### src/rtl/matrix_stream_loader.sv
// Byte-stream loader/unloader around the systemizer: unpacks bytes into BLOCK-bit RAM words, kicks the core, streams the result back.
// Latency: first wr_en 1 cycle after byte accept, start 1 cycle after last write, out_valid 8/BLOCK+1 cycles after first rd_en.
// Backpressure: in_ready is registered (1 byte per 1+8/BLOCK cycles); out_ready low parks SEND with no reads issued.
module matrix_stream_loader #(
    parameter int BLOCK = 4,
    parameter int WORDS = 20,
    parameter int AW    = $clog2(WORDS)
) (
    input  logic             clk,
    input  logic             rst_n,
    input  logic [7:0]       in_data,
    input  logic             in_valid,
    output logic             in_ready,
    output logic [7:0]       out_data,
    output logic             out_valid,
    input  logic             out_ready,
    output logic             wr_en,
    output logic [AW-1:0]    wr_addr,
    output logic [BLOCK-1:0] wr_data,
    output logic             rd_en,
    output logic [AW-1:0]    rd_addr,
    input  logic [BLOCK-1:0] rd_data,
    output logic             start,
    input  logic             sys_done,
    input  logic             sys_fail,
    output logic             busy,
    output logic             fail
);
    localparam int NW = 8 / BLOCK;
    localparam int CW = $clog2(NW + 1);

    localparam logic [CW-1:0] LAST_W = CW'(NW - 1);
    localparam logic [CW-1:0] ALL_R  = CW'(NW);
    localparam logic [CW-1:0] ONE_C  = CW'(1);
    localparam logic [AW:0]   END_A  = (AW+1)'(WORDS);
    localparam logic [AW:0]   ONE_A  = (AW+1)'(1);

    localparam logic [2:0] S_LOAD  = 3'd0;
    localparam logic [2:0] S_WRITE = 3'd1;
    localparam logic [2:0] S_KICK  = 3'd2;
    localparam logic [2:0] S_RUN   = 3'd3;
    localparam logic [2:0] S_READ  = 3'd4;
    localparam logic [2:0] S_SEND  = 3'd5;

    logic [2:0]    r_state;
    logic [7:0]    r_shift;
    logic [CW-1:0] r_wcnt;
    logic [CW-1:0] r_rcnt;
    logic [CW-1:0] r_cap_idx;
    logic          r_cap_vld;
    logic [AW:0]   r_waddr;
    logic [AW:0]   r_raddr;
    logic          r_in_ready;
    logic          r_fail;
    logic [7:0]    r_out_data;

    logic          w_accept;
    logic          w_wr;
    logic          w_rd;
    logic [AW:0]   w_waddr_nxt;

    // Address counters carry one extra bit so they can reach WORDS; the
    // ports only ever show them while the matching strobe is high.
    assign w_accept    = (r_state == S_LOAD) && r_in_ready && in_valid;
    assign w_wr        = (r_state == S_WRITE);
    assign w_rd        = (r_state == S_READ) && (r_rcnt != ALL_R);
    assign w_waddr_nxt = r_waddr + ONE_A;

    assign in_ready  = r_in_ready;
    assign wr_en     = w_wr;
    assign wr_addr   = w_wr ? r_waddr[AW-1:0] : '0;
    assign wr_data   = w_wr ? r_shift[BLOCK-1:0] : '0;
    assign rd_en     = w_rd;
    assign rd_addr   = w_rd ? r_raddr[AW-1:0] : '0;
    assign start     = (r_state == S_KICK);
    assign out_valid = (r_state == S_SEND);
    assign out_data  = r_out_data;
    assign busy      = (r_state != S_LOAD);
    assign fail      = r_fail;

    always_ff @(posedge clk or negedge rst_n) begin
        if (!rst_n) begin
            r_state    <= S_LOAD;
            r_shift    <= '0;
            r_wcnt     <= '0;
            r_rcnt     <= '0;
            r_waddr    <= '0;
            r_raddr    <= '0;
            r_in_ready <= 1'b0;
            r_fail     <= 1'b0;
        end else begin
            case (r_state)
                S_LOAD: begin
                    r_in_ready <= ~w_accept;
                    if (w_accept) begin
                        r_shift <= in_data;
                        r_wcnt  <= '0;
                        if (r_waddr == '0) begin
                            r_fail <= 1'b0;
                        end
                        r_state <= S_WRITE;
                    end
                end
                S_WRITE: begin
                    r_shift <= r_shift >> BLOCK;
                    r_waddr <= w_waddr_nxt;
                    r_wcnt  <= r_wcnt + ONE_C;
                    if (r_wcnt == LAST_W) begin
                        if (w_waddr_nxt == END_A) begin
                            r_state <= S_KICK;
                        end else begin
                            r_state    <= S_LOAD;
                            r_in_ready <= 1'b1;
                        end
                    end
                end
                S_KICK: begin
                    r_waddr <= '0;
                    r_state <= S_RUN;
                end
                S_RUN: begin
                    if (sys_done) begin
                        if (sys_fail) begin
                            r_fail     <= 1'b1;
                            r_state    <= S_LOAD;
                            r_in_ready <= 1'b1;
                        end else begin
                            r_rcnt  <= '0;
                            r_state <= S_READ;
                        end
                    end
                end
                S_READ: begin
                    // One trailing cycle after the last read lets its data land.
                    if (w_rd) begin
                        r_raddr <= r_raddr + ONE_A;
                        r_rcnt  <= r_rcnt + ONE_C;
                    end else begin
                        r_state <= S_SEND;
                    end
                end
                S_SEND: begin
                    if (out_ready) begin
                        if (r_raddr == END_A) begin
                            r_raddr    <= '0;
                            r_state    <= S_LOAD;
                            r_in_ready <= 1'b1;
                        end else begin
                            r_rcnt  <= '0;
                            r_state <= S_READ;
                        end
                    end
                end
                default: begin
                    r_state <= S_LOAD;
                end
            endcase
        end
    end

    always_ff @(posedge clk or negedge rst_n) begin
        if (!rst_n) begin
            r_cap_vld  <= 1'b0;
            r_cap_idx  <= '0;
            r_out_data <= '0;
        end else begin
            r_cap_vld <= w_rd;
            r_cap_idx <= r_rcnt;
            if (r_cap_vld) begin
                r_out_data[r_cap_idx*BLOCK +: BLOCK] <= rd_data;
            end
        end
    end

endmodule
### config.mk
export PLATFORM = asap7
export DESIGN_NAME = matrix_stream_loader
export DESIGN_NICKNAME = d
export VERILOG_FILES = /design/src/rtl/matrix_stream_loader.sv
export SDC_FILE = /design/constraint.sdc
export NUM_CORES = 1
export LEC_CHECK = 0
export ABC_CLOCK_PERIOD_IN_PS = 355
export BUFFER_PORTS_ARGS = -buffer_cell BUFx4_ASAP7_75t_R
export CAP_MARGIN = 15
export CORE_MARGIN = 1.2
export CORE_UTILIZATION = 28
export CORNER = BC
export CTS_CLUSTER_SIZE = 16
export DETAILED_ROUTE_END_ITERATION = 10
export PLACE_DENSITY = 0.59
export SKIP_CTS_REPAIR_TIMING = 1
export SLEW_MARGIN = 10
export SYNTH_ARGS = -nofsm -noshare
export SYNTH_HDL_FRONTEND = slang
export SYNTH_SLANG_ARGS = --single-unit
### constraint.sdc
# times in ps, capacitances in fF
create_clock -name clk -period 355 [get_ports clk]
set_input_delay 35.5 -clock clk [delete_from_list [all_inputs] [get_ports clk]]
set_output_delay 35.5 -clock clk [all_outputs]
set_load 1 [all_outputs]
==> flow_summary.json, run 1 <==
{
  "status": "finished clean",
  "critPathSlowestCell": "DFFASRHQNx1",
  "synth-main-ff-cell": "DFFASRHQNx1",
  "coreArea_um2": 109,
  "max-slew-margin-rel_pct": 75.0,
  "synth_comb_area_leader": "simple AND/OR/NAND/NOR gates",
  "cp_slowest_stage_delay_ps": 70,
  "use_m2_pct": 11.2,
  "p_leak_uw": 0.0193,
  "synth-compound-area-share_pct": 18.2,
  "rr_worst_depth": 6,
  "irDropWorstVdd_uv": 4350,
  "clock_latency_ps": 40,
  "wl_m4_um": 46,
  "routedWlPerCell_um": 1.65,
  "hold_viol": 0,
  "async_flop_share_pct": 100,
  "setup_violations": 0,
  "root_buffer": "BUFx2",
  "gp_congestion": 0.524,
  "portBuffers": 46,
  "critPathCaptureType": "primary output",
  "maxCapViolations": 0,
  "grt_max_degree": 41,
  "critPathMaxFanout": 18,
  "yosysSeqAreaShare_pct": 47.9,
  "ant_nets": 0,
  "drive_gt1_share_pct": 30.4,
  "drt_iter0_drc": 32,
  "syn_avg_cell_area_um2": 0.139,
  "clk_path_buf_depth": 2,
  "vias": 2308,
  "final_common_cell": "BUFx4",
  "synth-simple-area-share_pct": 23.8,
  "busiest_layer": "M2",
  "fin_setup_tns_ps": 0,
  "fp-row-count": 38,
  "final_nets": 330,
  "synthAdderAreaFrac_pct": 0.414,
  "cts_max_level": 2,
  "drt_wl_total_um": 640,
  "clkSinkCount": 40,
  "cts_tree": "done",
  "m3_length_um": 294,
  "cts_made_buffers": 5,
  "yosysWarnings": 1,
  "die_h_um": 13.0,
  "pre_cts_ws_ps": 104,
  "diodes": 0,
  "start_util_pct": 29.2,
  "cp_cell_sequence": "INVx2, OR3x1, INVx2, AND2x2, BUFx4",
  "fin_crit_ps": 300,
  "rsz0062_at_grt": "false",
  "m3_usage_pct": 8.78,
  "cp_common_cell": "INVx2",
  "grt.total_usage_pct": 4.70,
  "setup.worst_path.class": "reg -> out",
  "drv_slew": 0,
  "postSynthCellCount": 228,
  "final_cell_mix": "BUFx4 (46), DFFASRHQNx1 (40), TIEHIx1 (40), INVx1 (36), AO21x1 (21)",
  "num_io_pins": 47,
  "dp_hpwl_um": 487,
  "worstMarginPinSlew_ps": 80.0,
  "drt-pass1-iter-count": 3,
  "fin_ws_ps": 55.2,
  "cp_data_arrival_time_ps": 264,
  "grt_overflow_total": 0,
  "max_freq_mhz": 3340,
  "synth-seq-cells": 40,
  "pwr_density_cell_nw_per_um2": 22800,
  "synth_cell_type_count": 29,
  "die_area_um2": 170,
  "via_per_inst": 5.93,
  "wl_m2_um": 275,
  "startpoint_type": "flop",
  "synth_xor_area_share_pct": 1.01,
  "drc": 0,
  "use_m4_pct": 1.47,
  "syn2layout_area_growth_pct": 26.6,
  "cts.clk_slew.worst_paths_ps": 29,
  "synth_area_um2": 31.7,
  "cp.required_ps": 320,
  "die_w_um": 13.0,
  "grt_pass1_wl_um": 1020,
  "fin_crit_sh_pct": 84.5,
  "min_path_type": "in -> async",
  "first_global_vias": 2192,
  "skew_ps": 3.06
}
==> synth_stat cells, types with 2 or more instances <==
| cell | instances | area share, % |
|---|---|---|
| AND2x2 | 12 | 3.3 |
| AND3x1 | 10 | 2.8 |
| AND4x1 | 9 | 2.9 |
| AND5x1 | 4 | 1.5 |
| AO21x1 | 21 | 5.8 |
| AO221x1 | 4 | 1.8 |
| AOI21x1 | 6 | 2.2 |
| BUFx2 | 2 | 0.46 |
| BUFx6f | 4 | 1.8 |
| DFFASRHQNx1 | 40 | 48 |
| INVx1 | 36 | 5.0 |
| INVx2 | 3 | 0.55 |
| NAND2x1 | 6 | 1.7 |
| NOR2x1 | 17 | 4.7 |
| OA211x2 | 4 | 1.5 |
| OA21x2 | 11 | 3.5 |
| OAI21x1 | 7 | 2.6 |
| OR2x2 | 8 | 2.2 |
| OR3x1 | 11 | 3.0 |
| OR4x1 | 4 | 1.3 |
==> power by group <==
part | switching, uW | total, uW | internal [uW] | leakage, uW
registers | 74.4 | 338 | 263 | 0.00449
logic | 230 | 475 | 245 | 0.0142
clock network | 58.9 | 102 | 43.4 | 0.000538
==> worst max-delay path, delay by kind of cell, from the launching register on <==
family,cells,cell delay (ps)
buffers and inverters,3,75
flip-flops,1,70
AND/OR/NAND/NOR,2,76
==> sequential cells by signal (all words and copies together) (netlist names) <==
| register | cells |
|---|---|
| r_waddr | 6 |
| fail | 1 |
| r_rcnt | 2 |
| r_cap_vld | 1 |
| r_cap_idx | 2 |
| out_data | 8 |
| r_state | 3 |
| r_wcnt | 2 |
| r_shift | 8 |
| r_raddr | 6 |
| in_ready | 1 |
==> final timing paths <==
path / from / to / slack, ps
max: r_state[2]$_DFFE_PN0P_ / wr_addr[0] / 55
min: rst_n / r_shift[0]$_DFFE_PN0P_ / 3
max reg2reg: r_state[2]$_DFFE_PN0P_ / r_waddr[1]$_DFFE_PN0P_ / 105
min reg2reg: r_raddr[4]$_DFFE_PN0P_ / r_raddr[4]$_DFFE_PN0P_ / 39
max in group asynchronous: rst_n / fail$_DFFE_PN0P_ / 328
min in group clk: in_data[4] / r_shift[4]$_DFFE_PN0P_ / 12
==> stage by stage <==
| step | cells | total power [uW] | cell area [um^2] | hold slack (ps) | utilization [%] |
|---|---|---|---|---|---|
| 4_1_cts | 389 | 921 | 40.1 | 5.52 | 36.9 |
| 2_1_floorplan | 267 | 729 | 33.4 | 18.6 | - |
| 5_1_grt | 389 | 955 | 40.1 | 3.71 | 36.9 |
| 6_report | 389 | 915 | 40.1 | 3.47 | 36.9 |
| 3_3_place_gp | 381 | 818 | 39.4 | 38.2 | 36.2 |
| 3_5_place_dp | 381 | 821 | 39.4 | 38.4 | 36.2 |
==> area by class of cell <==
type	instances	area [um^2]
clock buffers	7	0.671
clock inverters	1	0.0729
fillers	570	68.5
inverters	39	1.75
multi-input cells	140	13.8
flip-flops and latches	40	15.2
well taps	76	2.22
tie cells	40	1.75
repair buffers	46	4.69
==> cell families after synthesis <==
kind of cell    count (synthesis)
fa+ha+maj                       1
simple gates                   82
compound gates                 55
xor+xnor                        2
other cells                     1
buf+inv                        47
flops                          40
==> per-layer routing <==
metal / vias to the layer above / share of wire (%)
M1: 894 / -
M2: 1280 / 43
M4: 27 / 7.2
M7: - / 0
M5: 0 / 3.6
M6: 0 / 0
M3: 107 / 46
No activity file was read; power rests on OpenSTA's default activity.
==> inputs of run 2 (changes only) <==
--- a/config.mk
+++ b/config.mk
@@ -5,7 +5,8 @@
 export SDC_FILE = /design/constraint.sdc
 export NUM_CORES = 1
 export LEC_CHECK = 0
-export ABC_CLOCK_PERIOD_IN_PS = 355
+export ABC_AREA = 1
+export ABC_CLOCK_PERIOD_IN_PS = 280
 export BUFFER_PORTS_ARGS = -buffer_cell BUFx4_ASAP7_75t_R
 export CAP_MARGIN = 15
 export CORE_MARGIN = 1.2
@@ -13,7 +14,7 @@
 export CORNER = BC
 export CTS_CLUSTER_SIZE = 16
 export DETAILED_ROUTE_END_ITERATION = 10
-export PLACE_DENSITY = 0.59
+export PLACE_DENSITY = 0.58
 export SKIP_CTS_REPAIR_TIMING = 1
 export SLEW_MARGIN = 10
 export SYNTH_ARGS = -nofsm -noshare
==> constraint.sdc (replaced) <==
# times in ps, capacitances in fF
create_clock -name clk -period 280 [get_ports clk]
set_input_delay 28 -clock clk [delete_from_list [all_inputs] [get_ports clk]]
set_output_delay 28 -clock clk [all_outputs]
set_load 1 [all_outputs]
==> flow_summary.json, run 2 <==
{
  "clock_latency_ps": 42,
  "m3_usage_pct": 8.86,
  "routedWlPerCell_um": 1.60,
  "cts_made_buffers": 5,
  "fin_crit_ps": 250,
  "whs_ps": 3.26,
  "syn_avg_cell_area_um2": 0.139,
  "synth.top_cell.area_share_pct": 44.4,
  "min_path_type": "in -> reg",
  "setup.worst_path.class": "reg -> out",
  "drt_wl_total_um": 664,
  "coreArea_um2": 118,
  "via_per_inst": 5.81,
  "clkSinkCount": 40,
  "synth_area_leader_cell": "DFFASRHQNx1",
  "clk_path_buf_depth": 2,
  "drive_gt1_share_pct": 30.2,
  "fp-row-count": 40,
  "cts_max_level": 2,
  "synth-main-ff-cell": "DFFASRHQNx1",
  "grt.total_usage_pct": 4.70,
  "critPathMaxFanout": 10,
  "drc": 0,
  "drt-pass1-iter-count": 4,
  "portBuffers": 46,
  "die_w_um": 13.4,
  "fin_setup_tns_ps": 0,
  "vias": 2404,
  "multi_input_area_um2": 15.8,
  "irDropWorstVdd_uv": 5980,
  "setup_violations": 0,
  "num_io_pins": 47,
  "drv_slew": 0,
  "cts_tree": "done",
  "status": "finished clean",
  "maxCapViolations": 0,
  "grt_pass1_wl_um": 1100,
  "start_util_pct": 28.8,
  "postSynthCellCount": 246,
  "cts.clk_slew.worst_paths_ps": 18,
  "pwr_density_cell_nw_per_um2": 28300,
  "yosysSeqAreaShare_pct": 44.4,
  "first_global_vias": 2293,
  "use_m4_pct": 1.82,
  "yosysWarnings": 1,
  "ant_nets": 0,
  "cp.required_ps": 252,
  "grt_max_degree": 41,
  "syn2layout_area_growth_pct": 27.0,
  "max-slew-margin-rel_pct": 72.9,
  "critPathCaptureType": "primary output",
  "skew_ps": 2.50,
  "use_m2_pct": 10.9,
  "max_freq_mhz": 4000,
  "busiest_layer": "M2",
  "fin_crit_sh_pct": 89.2,
  "synth_area_leaders": "DFFASRHQNx1 (44%), NAND2x1 (5.1%), INVx1 (4.9%)",
  "rsz0062_at_grt": "false",
  "die_area_um2": 181,
  "synth_cell_type_count": 30,
  "worstMarginPinSlew_ps": 86.8,
  "fillCellCount": 577,
  "power.total_uw": 1230,
  "synth-seq-cells": 40,
  "gp_congestion": 0.530,
  "die_h_um": 13.4,
  "synth_area_um2": 34.1,
  "hold_viol": 0,
  "drt_iter0_drc": 65,
  "synth.top_cells.by_count": "DFFASRHQNx1 (40), INVx1 (38), NAND2x1 (20)",
  "final_nets": 351,
  "diodes": 0,
  "root_buffer": "BUFx4",
  "p_leak_uw": 0.0218,
  "cp_data_arrival_time_ps": 222,
  "seqCellArea_um2": 15.2,
  "final_cell_mix": "BUFx4 (51), DFFASRHQNx1 (40), TIEHIx1 (40), INVx1 (38), NAND2x1 (20)",
  "final_common_cell": "BUFx4",
  "grt_overflow_total": 0,
  "async_flop_share_pct": 100,
  "dp_hpwl_um": 511,
  "synth_most_common_cell": "DFFASRHQNx1",
  "startpoint_type": "flop"
}
==> run 2: cell types whose count changed in the layout (fill, tap and decap cells not counted), sizes merged, moves of 7 or more <==
| cell | previous run | this run |
|---|---|---|
| NAND3 | 1 | 9 |
| AND3 | 10 | 17 |
| NAND2 | 6 | 22 |
| OR3 | 11 | 0 |
| AO32 | 1 | 11 |
| AND4 | 9 | 1 |
==> run 2: final cells by class <==
type | count | share of cell area [%]
Multi-Input combinational cell | 152 | 36.5
Sequential cell | 40 | 35.0
Timing Repair Buffer | 49 | 11.4
Tap cell | 80 | 5.38
Inverter | 45 | 5.05
Tie cell | 40 | 4.04
Clock buffer | 8 | 2.66
==> run 2: logic make-up (layout without fill, tap and decap cells) <==
family                     count (synthesis)  in the layout  share of synthesized area (%)
and+or+nand+nor                           92             92                           27.1
adders and majority gates                  1              1                          0.384
xor gates and xnor gates                   2              2                          0.940
buffers and inverters                     53            102                           9.14
DFF                                       40             40                           44.4
other                                      1             40                          0.128
AOI/OAI and AO/OA                         57             57                           17.9
==> run 2: path summary, 6_finish.rpt <==
check | from | slack [ps] | to | cells past startpoint
max in group asynchronous | rst_n | 250 | r_state[1]$_DFFE_PN0P_ | 2
worst max register to register | r_state[2]$_DFFE_PN0P_ | 60 | r_raddr[5]$_DFFE_PN0P_ | 8
min in group asynchronous | rst_n | 4 | r_shift[2]$_DFFE_PN0P_ | 2
worst min register to register | fail$_DFFE_PN0P_ | 40 | fail$_DFFE_PN0P_ | 1
worst max-delay path | r_state[2]$_DFFE_PN0P_ | 30 | rd_addr[4] | 5
worst min-delay path | in_data[6] | 3 | r_shift[6]$_DFFE_PN0P_ | 2
==> run 2: layer usage <==
layer	vias up	routed length, um
M7	-	0
M6	0	0
M5	0	23
M4	33	50
M3	112	314
M2	1326	276
M1	933	-
==> run 2: worst max-delay path, stage by stage (launching register included) <==
cell and delay, ps:
DFFASRHQNx1 78, NOR2x2 21, NAND2x2 17, NOR2x2 22, AND2x2 22, BUFx4 18
==> run 2: stage by stage <==
step,instance area [um^2],setup slack (ps),instances,util (%)
after global routing,43.3,21.5,414,36.6
final,43.3,30.1,414,36.6
after floorplan,35.8,95.9,285,-
after global placement,42.1,63.5,405,35.6
after detailed placement,42.1,62.7,405,35.6
after CTS,43.3,28.9,413,36.5
==> run 2: power by group <==
group | internal, uW | leakage, uW | switching (uW) | total, uW
clock | 107 | 0.000989 | 72.4 | 179
sequential | 311 | 0.00436 | 88.9 | 400
combinational | 310 | 0.0164 | 339 | 649
==> inputs of run 3 (changes only) <==
--- a/config.mk
+++ b/config.mk
@@ -14,6 +14,7 @@
 export CORNER = BC
 export CTS_CLUSTER_SIZE = 16
 export DETAILED_ROUTE_END_ITERATION = 10
+export GPL_TIMING_DRIVEN = 0
 export PLACE_DENSITY = 0.58
 export SKIP_CTS_REPAIR_TIMING = 1
 export SLEW_MARGIN = 10
==> flow_summary.json, run 3 (synthesis results as in run 2) <==
{
  "fp-row-count": 40,
  "drive_gt1_share_pct": 31.3,
  "maxCapViolations": 0,
  "m3_length_um": 299,
  "grt_pass1_wl_um": 1060,
  "clock_latency_ps": 42,
  "cts_tree": "done",
  "coreArea_um2": 118,
  "cts_made_buffers": 5,
  "diodes": 0,
  "setup_violations": 0,
  "via_per_inst": 5.72,
  "grt.total_usage_pct": 4.57,
  "fin_crit_sh_pct": 81.3,
  "portBuffers": 46,
  "critPathMaxFanout": 10,
  "final_cell_mix": "BUFx4 (51), DFFASRHQNx1 (40), TIEHIx1 (40), INVx1 (38), NAND2x1 (20)",
  "p_leak_uw": 0.0224,
  "final_common_cell": "BUFx4",
  "worstMarginPinSlew_ps": 77.7,
  "drc": 0,
  "grt_max_degree": 41,
  "die_area_um2": 181,
  "pwr_density_cell_nw_per_um2": 27200,
  "clock_power_share_pct": 10.1,
  "start_util_pct": 28.8,
  "cp.required_ps": 252,
  "setup.worst_path.class": "reg -> out",
  "p_comb_share_pct": 57.7,
  "gp_congestion": 0.534,
  "root_buffer": "BUFx4",
  "routedWlPerCell_um": 1.56,
  "dp_hpwl_um": 490,
  "vias": 2396,
  "wl_m4_um": 54,
  "drt-pass1-iter-count": 3,
  "ant_nets": 0,
  "rsz0062_at_grt": "false",
  "clk_path_buf_depth": 2,
  "min_path_type": "in -> reg",
  "p_int_uw": 682,
  "die_w_um": 13.4,
  "final_nets": 357,
  "fin_setup_tns_ps": 0,
  "clkSinkCount": 40,
  "p_switching_uw": 504,
  "drt_wl_total_um": 654,
  "wl_m2_um": 275,
  "first_global_vias": 2219,
  "irDropWorstVdd_uv": 5710,
  "fin_util_pct": 36.8,
  "num_io_pins": 47,
  "die_h_um": 13.4,
  "syn2layout_area_growth_pct": 27.7,
  "max-slew-margin-rel_pct": 75.7,
  "hold_viol": 0,
  "drv_slew": 0,
  "place_area_um2": 42.9,
  "fin_crit_ps": 228,
  "startpoint_type": "flop",
  "sw_frac_of_total_pct": 42.5,
  "critPathCaptureType": "primary output",
  "stdcell_area_um2": 43.6,
  "seq_power_share_pct": 32.2,
  "cts_max_level": 2,
  "whs_ps": 3.27,
  "max_freq_mhz": 4390,
  "cp_data_arrival_time_ps": 200,
  "skew_ps": 2.33,
  "cts.clk_slew.worst_paths_ps": 18,
  "status": "finished clean",
  "grt_overflow_total": 0,
  "power.total_uw": 1190,
  "drt_iter0_drc": 48
}
[run 3: layout make-up]
class,count,area [um^2]
buffer,8,0.933
inverter,45,2.19
fill,572,74.8
tie,40,1.75
clock buffer,5,0.510
multi-input combinational,152,15.8
tap,80,2.33
clock inverter,2,0.146
sequential,40,15.2
timing repair buffer,47,4.77
[run 3: through the flow]
stage,cells,worst slack (ps)
finish,419,52.4
detailed placement,411,85.1
floorplan,285,95.9
global route,419,44.2
global placement,411,85.9
CTS,418,51.4
[run 3: per-layer routing]
metal	up-vias	GRT usage [%]	part of all wire (%)
M5	0	1.56	3.7
M3	103	8.40	46
M1	944	-	-
M2	1321	10.3	42
M6	0	0	0
M4	28	2.22	8.3
M7	-	0	0
[run 3: worst paths after layout]
check | from | end | slack, ps | cells after the start
max in group asynchronous | rst_n | r_raddr[2]$_DFFE_PN0P_ | 252 | 2
min in group asynchronous | rst_n | r_shift[6]$_DFFE_PN0P_ | 9 | 2
setup / recovery | r_state[1]$_DFFE_PN0P_ | rd_addr[0] | 52 | 7
hold / removal | rd_data[2] | out_data[6]$_DFFE_PN0P_ | 3 | 2
hold reg to reg | in_ready$_DFFE_PN0P_ | in_ready$_DFFE_PN0P_ | 40 | 1
setup reg to reg | r_state[1]$_DFFE_PN0P_ | r_raddr[5]$_DFFE_PN0P_ | 81 | 9
[run 3: worst max-delay path, stage by stage, from the launching register on]
cell,delay (ps)
DFFASRHQNx1,44
BUFx6f,19
INVx3,10
NOR2x2,9
NAND2x2,13
NOR2x2,19
AND2x2,22
BUFx4,18
[run 3: power by group through the flow]
stage | registers [uW] | clock network [uW] | logic (uW)
2_1_floorplan | 381 | 0 | 529
3_3_place_gp | 387 | 0 | 685
3_5_place_dp | 388 | 0 | 689
4_1_cts | 383 | 123 | 690
5_1_grt | 387 | 130 | 722
6_report | 382 | 119 | 684
